**src/rtl/dram_cmd_sched.sv**
```systemverilog
// dram_cmd_sched: single-outstanding DRAM command scheduler with periodic refresh.
// Optional feature macro: DRAM_SCHED_PARITY_EN (even parity in bit 31, rsp_err on reads).
module dram_cmd_sched #(
    parameter int READ_LAT    = 2,
    parameter int REFRESH_INT = 1024,
    parameter int REFRESH_CYC = 4
) (
    input  logic        clk,
    input  logic        rst_n,
    input  logic        req_valid,
    output logic        req_ready,
    input  logic        req_we,
    input  logic [19:0] req_addr,
    input  logic [31:0] req_wdata,
    output logic        rsp_valid,
    output logic [31:0] rsp_rdata,
    output logic        rsp_err,
    output logic [9:0]  dram_row,
    output logic [9:0]  dram_col,
    output logic [31:0] dram_din,
    output logic        dram_read,
    output logic        dram_write,
    output logic        dram_refresh,
    input  logic [31:0] dram_dout,
    output logic        busy
);

    localparam int WAIT_MAX = (READ_LAT > REFRESH_CYC) ? READ_LAT : REFRESH_CYC;
    localparam int WW       = $clog2(WAIT_MAX + 1);
    localparam int RW       = (REFRESH_INT > 1) ? $clog2(REFRESH_INT) : 1;

    typedef enum logic [2:0] {
        IDLE,
        WR,
        RD,
        RD_WAIT,
        REF,
        REF_WAIT
    } state_t;

    state_t          state;
    state_t          next_state;
    logic [WW-1:0]   wait_cnt;
    logic [RW-1:0]   ref_cnt;
    logic            ref_pending;
    logic            ref_wrap;
    logic            handshake;
    logic [31:0]     wdata_enc;
    logic            dout_err;

`ifdef DRAM_SCHED_PARITY_EN
    assign wdata_enc = {^req_wdata[30:0], req_wdata[30:0]};
    assign dout_err  = ^dram_dout;
`else
    assign wdata_enc = req_wdata;
    assign dout_err  = 1'b0;
`endif

    assign ref_wrap  = (ref_cnt == RW'(REFRESH_INT - 1));
    assign req_ready = rst_n && (state == IDLE) && !ref_pending;
    assign handshake = req_valid && req_ready;

    // wait_cnt restarts on every state change, so it times the current wait state
    always_ff @(posedge clk) begin
        if (!rst_n) begin
            state    <= IDLE;
            wait_cnt <= '0;
        end else begin
            state    <= next_state;
            wait_cnt <= (next_state == state) ? wait_cnt + WW'(1) : '0;
        end
    end

    always_comb begin
        next_state = state;
        unique case (state)
            IDLE: begin
                if (ref_pending)
                    next_state = REF;
                else if (handshake)
                    next_state = req_we ? WR : RD;
            end
            WR:       next_state = IDLE;
            RD:       next_state = RD_WAIT;
            RD_WAIT:  if (wait_cnt == WW'(READ_LAT)) next_state = IDLE;
            REF:      next_state = REF_WAIT;
            REF_WAIT: if (wait_cnt == WW'(REFRESH_CYC - 1)) next_state = IDLE;
            default:  next_state = IDLE;
        endcase
    end

    always_comb begin
        dram_write   = rst_n && (state == WR);
        dram_read    = rst_n && (state == RD);
        dram_refresh = rst_n && (state == REF);
        rsp_valid    = rst_n && (state == RD_WAIT) && (wait_cnt == WW'(READ_LAT));
        busy         = rst_n && ((state != IDLE) || ref_pending);
    end

    // A wrap on the same edge that REF retires starts a fresh refresh request
    always_ff @(posedge clk) begin
        if (!rst_n) begin
            ref_cnt     <= '0;
            ref_pending <= 1'b0;
        end else begin
            ref_cnt <= ref_wrap ? '0 : ref_cnt + RW'(1);
            if (ref_wrap)
                ref_pending <= 1'b1;
            else if (state == REF)
                ref_pending <= 1'b0;
        end
    end

    // Read data is captured the cycle before rsp_valid so it is stable during the strobe
    always_ff @(posedge clk) begin
        if (!rst_n) begin
            dram_row  <= '0;
            dram_col  <= '0;
            dram_din  <= '0;
            rsp_rdata <= '0;
            rsp_err   <= 1'b0;
        end else begin
            if (handshake) begin
                dram_row <= req_addr[19:10];
                dram_col <= req_addr[9:0];
                if (req_we)
                    dram_din <= wdata_enc;
            end
            if ((state == RD_WAIT) && (wait_cnt == WW'(READ_LAT - 1))) begin
                rsp_rdata <= dram_dout;
                rsp_err   <= dout_err;
            end
        end
    end

endmodule

```
**config.mk**
```make
export PLATFORM = ihp-sg13g2
export DESIGN_NAME = dram_cmd_sched
export DESIGN_NICKNAME = d
export VERILOG_FILES = /design/src/rtl/dram_cmd_sched.sv
export SDC_FILE = /design/constraint.sdc
export NUM_CORES = 1
export LEC_CHECK = 0
export ABC_CLOCK_PERIOD_IN_PS = 1800
export BUFFER_PORTS_ARGS = -buffer_cell sg13g2_buf_2
export CELL_PAD_IN_SITES_DETAIL_PLACEMENT = 0
export CELL_PAD_IN_SITES_GLOBAL_PLACEMENT = 1
export CORE_MARGIN = 20
export CORE_UTILIZATION = 40
export DETAILED_ROUTE_END_ITERATION = 10
export GPL_ROUTABILITY_DRIVEN = 0
export PLACE_DENSITY_LB_ADDON = 0.1
export SKIP_LAST_GASP = 1
export SLEW_MARGIN = 15
export SYNTH_ARGS = -nofsm -noshare
export SYNTH_HDL_FRONTEND = slang
export SYNTH_SLANG_ARGS = --single-unit
```
**constraint.sdc**
```tcl
create_clock -name clk -period 1.8 [get_ports clk]
set_clock_uncertainty 0.2 [all_clocks]
set_input_delay 0.54 -clock clk [delete_from_list [all_inputs] [get_ports clk]]
set_output_delay 0.54 -clock clk [all_outputs]
set_load 0.03 [all_outputs]
```
==> impl_metrics.toml, run 1 <==
[synthesis]
netlist_area_sq_um = 8340
synth-seq-cells = 101
avgSynthCellArea_sq_um = 17.7
ys_seq_area_share_pct = 59.3
synth_cells = 471
ys_types = 28
yosys_warnings = 1

[placement]
hpwl_mm = 15.0
placed_area_sq_um = 10600
dpl.cell_count = 763
port_buffers = 177

[floorplan]
fp.dieH_um = 184
dieArea_sq_um = 34000
tapCellCount = 0
dieWidth_um = 184
initial_core_util_pct = 41.4
row_count = 37
core_area_sq_um = 20100
ios = 179

[layout]
n_fill_cell = 1152
diodes = 0
drive_above_1_share_pct = 26.1
instances_no_fill = 800
finish.utilization_pct = 57.3
final_common_cell = "buf_2"
nets = 879
multi_input_area_sq_um = 2820
mostFrequentLayoutCells = "buf_2 (180), tiehi (101), dfrbpq_1 (98)"
area_growth_syn_to_layout_pct = 38.3
design_area_sq_um = 11500
seq_area_sq_um = 4950

[worst_setup_path]
crit_path_frequent_cell = "buf_2"
worst-path-buf-inv = 4
reg2reg_depth = 7
cp_top_family = "buffers and inverters"
cp_slowest_stage_delay_ps = 130
worst_ep_arrival_time_ps = 1010
cp_num_cells = 5
crit_chain = "buf_2 -> inv_1 -> buf_1 -> nor2_1 -> buf_2"
critPathKind = "primary input to output port"
worstPathRequired_ps = 1060
r2r_setup_slack_ps = 140
start_kind = "primary input"
critical_path.max_fanout = 6
end_kind = "output port"
critPathSlowestCell = "buf_2"

[timing]
tightest_slew_ps = 198
max_freq_mhz = 572
drv_fanout = 1
fin_crit_ps = 1750
drv_slew = 0
period_share_pct = 97.2
relSlewSlack_pct = 92.1
setup_viol = 0
whs_ps = 87.3
hold_viol_final = 0
rsz0062_at_grt = "yes"

[drt]
drt-pass1-iter-count = 4
drc = 0
via_per_inst = 4.80
drt_iter0_drc = 172
ant_nets = 0
via_count = 3843
wl_mm = 17.9
wl_per_cell_um = 22.4

[run_status]
violations = "max-fanout violations"
outcome = "complete, but fails checks"

[clocking]
clk_pin_slew_ps = 30
tritoncts = "done"
cts_root_buf = "buf_8"
cts_buffers = 17
clkLatencyLatePin_ps = 300
cts_sinks = 101
cts_max_path_buffers = 2
h-tree-depth = 4

[global_routing]
grt_start_max_net_pins = 17
grt_pass1_wl_mm = 26.8
gr-total-overflow = 0
grt_usage_pct = 7.01
antenna_found_initial = 0
grt_pass1_vias = 4069

[power_and_ir_drop]
p_leak_uw = 0.592
ir_worst_vdd_v = 0.0204
powerDensity_nw_per_um2 = 480
totalPowerFinal_uw = 5540

[run]
maxCapViolCount = 0

[hold_path]
hold_path.class = "flop to flop"
hold_depth = 2
## registers in the layout, indices dropped and copies added, names as in the netlist
register / count
dram_row: 10
ref_cnt: 10
dram_col: 10
state: 3
rsp_rdata: 32
wait_cnt: 3
dram_din: 32
ref_pending: 1
## cells by family after synthesis
family / share of synthesized area (%)
buf+inv: 6.90
xor+xnor: 1.91
compound gates: 10.9
flops: 59.3
simple gates: 20.8
other cells: 0.174
## synth_stat cells
cell type | number | area [sq um]
nor4_1 | 1 | 10.9
and4_1 | 3 | 43.5
a221oi_1 | 3 | 43.5
buf_1 | 19 | 138
buf_4 | 3 | 43.5
nand2b_1 | 67 | 608
nand2_1 | 71 | 515
nand4_1 | 2 | 21.8
nor2_1 | 15 | 109
nand3b_1 | 3 | 38.1
buf_8 | 11 | 259
a21oi_1 | 68 | 617
nor2b_1 | 4 | 36.3
dfrbpq_1 | 101 | 4950
xor2_1 | 8 | 116
and2_1 | 3 | 27.2
or4_1 | 1 | 14.5
o21ai_1 | 26 | 236
nand3_1 | 27 | 245
a21o_1 | 1 | 12.7
and4_2 | 1 | 16.3
xnor2_1 | 3 | 43.5
nor3_1 | 3 | 27.2
inv_1 | 23 | 125
buf_2 | 1 | 9.07
tielo | 1 | 7.26
tiehi | 1 | 7.26
nor4_2 | 1 | 21.8
## area by class of cell
class / instances / area share [%]
Clock buffer: 17 / 6.49
Clock inverter: 11 / 0.519
Inverter: 23 / 1.09
Multi-Input combinational cell: 311 / 24.5
Sequential cell: 101 / 42.9
Tie cell: 102 / 6.42
Timing Repair Buffer: 235 / 18.1
## worst reg2reg max path: stages, from the launching register on
cell      delay (ps)
dfrbpq_2         210
buf_1             90
nor2b_1          200
and4_1           280
buf_1            200
buf_1            190
nand2b_1         120
a21oi_1           60
## power by group
part	total, uW	internal (uW)	switching [uW]
clock	2010	1350	662
combinational	363	154	209
sequential	3170	3130	33.3
## final timing paths
check	from	endpoint
worst min-delay path	dram_row[6]$_SDFFE_PN0P_	dram_row[6]$_SDFFE_PN0P_
worst max register to register	state[0]$_SDFF_PN0_	rsp_rdata[4]$_SDFFE_PN0P_
worst min register to register	dram_row[6]$_SDFFE_PN0P_	dram_row[6]$_SDFFE_PN0P_
worst max-delay path	rst_n	dram_refresh
## metal layers
layer | share of wire [%] | routed length [um] | track usage, % | vias up
Metal4 | 0.40 | 72 | 0 | 0
Metal1 | - | - | - | 2176
Metal5 | 0 | 0 | 0 | -
Metal2 | 56 | 10100 | 17.9 | 1645
Metal3 | 43 | 7750 | 11.0 | 22
## metrics by stage
step / setup TNS (ps) / worst slack (ps)
finish: 0 / 50.9
global route: -37.2 / -14.5
CTS: 0 / 2.40
detailed placement: 0 / 44.5
global placement: 0 / 57.6
floorplan: -20.8 / -20.8
## repair_timing
action                                  CTS  global route
resized for setup                         2             9
hold buffers                              0             0
pin swaps                                 1             3
setup buffers                             1             8
endpoints found under the setup margin    3             4
Note: power is estimated with default switching activity, not from simulation.
==> run 2, diff against run 1 <==
--- a/config.mk
+++ b/config.mk
@@ -14,6 +14,7 @@
 export DETAILED_ROUTE_END_ITERATION = 10
 export GPL_ROUTABILITY_DRIVEN = 0
 export PLACE_DENSITY_LB_ADDON = 0.1
+export RECOVER_POWER = 50
 export SKIP_LAST_GASP = 1
 export SLEW_MARGIN = 15
 export SYNTH_ARGS = -nofsm -noshare
==> run 2 against run 1 <==
  * The run still ends with max-fanout violations unresolved
  * Largest power group unchanged
  * Critical path type unchanged
  * Clock power hardly changed
  * Utilization hardly changed
  * Routed wire length about the same
  * Critical path depth is the same
  * Non-clock buffer count unchanged
==> impl_metrics.toml, run 2 (synthesized netlist as in run 1, its figures left out) <==
[layout]
finish.utilization_pct = 57.3
reg_top3 = "dram_din (32), rsp_rdata (32)"
diodes = 0
nets = 879
mostFrequentLayoutCells = "buf_2 (179), tiehi (101), dfrbpq_1 (98)"
n_fill_cell = 1152
final_common_cell = "buf_2"
area_growth_syn_to_layout_pct = 38.3
design_area_sq_um = 11500
drive_above_1_share_pct = 26.0

[timing]
tightest_slew_ps = 197
period_share_pct = 97.1
hold_viol_final = 0
relSlewSlack_pct = 92.1
fin_crit_ps = 1750
rsz0062_at_grt = "yes"
setup_viol = 0
drv_fanout = 1
drv_slew = 0
max_freq_mhz = 572

[global_routing]
grt_pass1_wl_mm = 26.8
grt_start_max_net_pins = 17
antenna_found_initial = 0
grt_pass1_vias = 4069
gr-total-overflow = 0
grt_usage_pct = 7.01

[power_and_ir_drop]
netSwitchingPower_uw = 904
p_clk_share_pct = 36.3
p_int_uw = 4640
seq_power_share_pct = 57.2
p_comb_share_pct = 6.5
sw_frac_of_total_pct = 16.3
ir_worst_vdd_v = 0.0205
p_leak_uw = 0.592
powerDensity_nw_per_um2 = 480

[run_status]
outcome = "complete, but fails checks"
violations = "max-fanout violations"

[drt]
via_count = 3853
ant_nets = 0
route.metal3.wl_mm = 7.72
via_per_inst = 4.82
drt_iter0_drc = 173
drt-pass1-iter-count = 4
drc = 0
metal4_length_um = 72
wl_per_cell_um = 22.4
wirelength_metal2_mm = 10.1
wl_mm = 17.9

[placement]
port_buffers = 177
hpwl_mm = 15.0
placed_area_sq_um = 10600

[worst_setup_path]
r2r_end = "rsp_rdata[4]$_SDFFE_PN0P_"
worst_ep_arrival_time_ps = 1010
critPathKind = "primary input to output port"
critical_path.max_fanout = 6
reg2reg_depth = 7
end_kind = "output port"
r2r_setup_slack_ps = 140
worstPathRequired_ps = 1060
start_kind = "primary input"
rr_startpoint = "state[0]$_SDFF_PN0_"

[floorplan]
fp.dieH_um = 184
ios = 179
row_count = 37
dieArea_sq_um = 34000
dieWidth_um = 184
initial_core_util_pct = 41.4
tapCellCount = 0
core_area_sq_um = 20100

[clocking]
cts_root_buf = "buf_8"
h-tree-depth = 4
cts_sinks = 101
cts_max_path_buffers = 2
clkLatencyLatePin_ps = 300
clk_pin_slew_ps = 30
tritoncts = "done"
cts_buffers = 17

[hold_path]
hold_depth = 2
min_to = "dram_row[6]$_SDFFE_PN0P_"
min-delay-start = "dram_row[6]$_SDFFE_PN0P_"
hold_path.class = "flop to flop"

[run]
maxCapViolCount = 0
==> run 2: critical path, cell delays in order <==
cell and delay, ps:
buf_2 90, inv_1 80, buf_1 110, nor2_1 70, buf_2 130
==> run 2: stage by stage <==
| step | TNS (ps) | power, uW | hold WS [ps] | cells | setup WS, ps |
|---|---|---|---|---|---|
| after floorplan | -20.8 | 3400 | 79.6 | 571 | -20.8 |
| after global placement | 0 | 3540 | 75.8 | 763 | 57.6 |
| after detailed placement | 0 | 3550 | 81.5 | 763 | 44.5 |
| after CTS | 0 | 5570 | 90.1 | 792 | 2.40 |
| after global routing | -37.2 | 5710 | 105 | 800 | -14.5 |
| final | 0 | 5540 | 87.3 | 800 | 51.3 |
==> run 2: power by group through the flow <==
stage	clock, uW	sequential, uW	combinational [uW]
final	2010	3170	363
after global routing	2140	3170	398
after CTS	2050	3170	354
after detailed placement	0	3200	352
after global placement	0	3190	348
after floorplan	0	3240	152
==> run 2: worst max path at each step <==
stage,cells after the start,startpoint,end
global route,4,state[0]$_SDFF_PN0_,busy
CTS,5,state[0]$_SDFF_PN0_,dram_refresh
detailed placement,5,rst_n,dram_refresh
finish,5,rst_n,dram_refresh
floorplan,4,rst_n,dram_write
global placement,5,rst_n,dram_refresh
==> run 2: metal layers <==
layer	global-route usage (%)	vias to the layer above	share of wire, %
Metal2	17.9	1649	56
Metal1	-	2178	-
Metal4	0	0	0.40
Metal3	11.0	26	43
Metal5	0	-	0
==> run 2: area by class of cell <==
class                   count  area, sq um  area share [%]
repair buffers            235         2090            18.1
clock buffers              17          749            6.50
tie cells                 102          740            6.42
inverters                  23          125            1.09
clock inverters            11         59.9           0.519
multi-input cells         311         2820            24.5
flip-flops and latches    101         4950            42.9
==> run 2: what timing repair did <==
action | 4_1_cts | 5_1_grt
gates resized for setup | 2 | 9
pin swaps | 1 | 3
setup endpoints to repair | 3 | 4
gates cloned | 0 | 0
setup buffers | 1 | 8
hold buffers | 0 | 0
==> run 3, diff against run 2 <==
--- a/config.mk
+++ b/config.mk
@@ -5,12 +5,12 @@
 export SDC_FILE = /design/constraint.sdc
 export NUM_CORES = 1
 export LEC_CHECK = 0
-export ABC_CLOCK_PERIOD_IN_PS = 1800
+export ABC_CLOCK_PERIOD_IN_PS = 2100
 export BUFFER_PORTS_ARGS = -buffer_cell sg13g2_buf_2
 export CELL_PAD_IN_SITES_DETAIL_PLACEMENT = 0
 export CELL_PAD_IN_SITES_GLOBAL_PLACEMENT = 1
 export CORE_MARGIN = 20
-export CORE_UTILIZATION = 40
+export CORE_UTILIZATION = 43
 export DETAILED_ROUTE_END_ITERATION = 10
 export GPL_ROUTABILITY_DRIVEN = 0
 export PLACE_DENSITY_LB_ADDON = 0.1
==> constraint.sdc (replaced) <==
create_clock -name clk -period 2.1 [get_ports clk]
set_clock_uncertainty 0.2 [all_clocks]
set_input_delay 0.63 -clock clk [delete_from_list [all_inputs] [get_ports clk]]
set_output_delay 0.63 -clock clk [all_outputs]
set_load 0.03 [all_outputs]
==> run 3 against run 2 <==
  * The run still ends with max-fanout violations unresolved
  * Critical path depth down 1
  * Worst hold slack lost 6.7 ps
  * First-iteration DRC count is 27% lower
  * Highest routed layer unchanged
  * Register-to-register slack better by 250 ps
  * Utilization rose by 2.4 points
  * Clock power decreased by 14%
  * Largest power group unchanged
  * Routed wire length down 3.0%
  * Die area is 5.5% lower
  * Combinational power decreased by 20%
==> impl_metrics.toml, run 3 (synthesized netlist as in run 1, its figures left out) <==
[floorplan]
core_area_sq_um = 18900
dieWidth_um = 179
row_count = 36
dieArea_sq_um = 32100
initial_core_util_pct = 44.2
tapCellCount = 0
fp.dieH_um = 179
ios = 179

[worst_setup_path]
worst-path-buf-inv = 3
worst_ep_arrival_time_ps = 1150
start_kind = "primary input"
cp_num_cells = 4
r2r_end = "dram_din[20]$_SDFFE_PN0P_"
critPathKind = "primary input to output port"
critical_path.max_fanout = 7
critPathSlowestCell = "inv_1"
crit_chain = "buf_2 -> inv_1 -> nor4_2 -> buf_2"
end_kind = "output port"
crit_path_frequent_cell = "buf_2"
r2r_setup_slack_ps = 390
reg2reg_depth = 6
cp_slowest_stage_delay_ps = 150
rr_startpoint = "ref_pending$_SDFFE_PN0P_"
cp_top_family = "buffers and inverters"
worstPathRequired_ps = 1270

[clocking]
cts_buffers = 17
cts-resized-gates = 0
cts_root_buf = "buf_8"
post-cts-setup-buffer-count = 0
clk_pin_slew_ps = 30
h-tree-depth = 4
postCtsHoldBufs = 0
cts_sinks = 101
cts_max_path_buffers = 2
tritoncts = "done"
clkLatencyLatePin_ps = 290

[hold_path]
hold_depth = 2
min_to = "dram_row[6]$_SDFFE_PN0P_"
min-delay-start = "dram_row[6]$_SDFFE_PN0P_"
hold_path.class = "flop to flop"

[layout]
n_fill_cell = 1088
design_area_sq_um = 11300
diodes = 0
mostFrequentLayoutCells = "buf_1 (122), buf_2 (105), dfrbpq_1 (101), tiehi (101), nand2_1 (71)"
nets = 871
drive_above_1_share_pct = 15.8
area_growth_syn_to_layout_pct = 35.2
final_common_cell = "buf_1"
reg_top3 = "dram_din (32), rsp_rdata (32)"

[timing]
tightest_slew_ps = 320
period_share_pct = 94.1
hold_viol_final = 0
rsz0062_at_grt = "no"
max_freq_mhz = 506
drv_slew = 0
worst_slack_ps = 123
fin_crit_ps = 1980
relSlewSlack_pct = 87.2
finalSetupTns_ps = 0
setup_viol = 0
drv_fanout = 1

[global_routing]
gr-total-overflow = 0
grt_usage_pct = 7.31
grt_pass1_vias = 3945
grt_pass1_wl_mm = 26.3
antenna_found_initial = 0
grt_start_max_net_pins = 17

[drt]
drt_iter0_drc = 127
metal4_length_um = 46
via_per_inst = 4.81
wl_mm = 17.4
route.metal3.wl_mm = 7.49
ant_nets = 0
via_count = 3808
wl_per_cell_um = 21.9
drc = 0
drt-pass1-iter-count = 4
wirelength_metal2_mm = 9.84

[placement]
post-place-ws_ps = 58.7
port_buffers = 177
hpwl_mm = 14.8
placed_area_sq_um = 10600

[run]
maxCapViolCount = 0

[run_status]
violations = "max-fanout violations"
outcome = "complete, but fails checks"

[power_and_ir_drop]
p_leak_uw = 0.519
powerDensity_nw_per_um2 = 418
ir_worst_vdd_v = 0.00644
totalPowerFinal_uw = 4720
==> run 3: power breakdown <==
group | total [uW] | internal, uW | switching, uW
combinational | 290 | 112 | 178
sequential | 2710 | 2690 | 24.8
clock | 1720 | 1150 | 561
==> run 3: metal layers <==
layer   share of wire, %  global-route usage [%]  up-vias
Metal1                 -                       -     2156
Metal3                43                    11.4       19
Metal4              0.26                       0        0
Metal5                 0                       0        -
Metal2                57                    18.7     1633
==> run 3: area by class of cell <==
| class | instances | area, sq um | area share [%] |
|---|---|---|---|
| timing repair buffer | 227 | 1840 | 16.3 |
| multi-input combinational | 311 | 2810 | 25.0 |
| clock inverter | 11 | 59.9 | 0.531 |
| sequential | 101 | 4950 | 43.9 |
| inverter | 23 | 125 | 1.11 |
| tie | 102 | 740 | 6.57 |
| clock buffer | 17 | 749 | 6.65 |
==> run 3: per-stage QoR <==
step                hold WS, ps  util (%)  std cells
detailed placement         79.1      56.2        764
global placement           75.7      56.2        764
floorplan                  80.0         -        571
finish                     80.6      59.7        792
CTS                        87.3      60.5        792
global route                101      59.7        792
==> run 3: worst register-to-register path, stage delays in order (launching register included) <==
cell and delay [ps]:
dfrbpq_1 210, nor4_2 320, and4_2 340, buf_1 170, buf_1 170, nand2b_1 110, a21oi_1 70
==> run 3: how the worst max path moves through the flow <==
| stage | from | endpoint | slack, ps |
|---|---|---|---|
| CTS | rst_n | dram_write | 100 |
| global placement | rst_n | rsp_rdata[10]$_SDFFE_PN0P_ | 110 |
| floorplan | rst_n | dram_write | 60 |
| detailed placement | rst_n | rsp_rdata[4]$_SDFFE_PN0P_ | 60 |
| global route | rst_n | dram_write | 50 |
| finish | rst_n | dram_write | 120 |
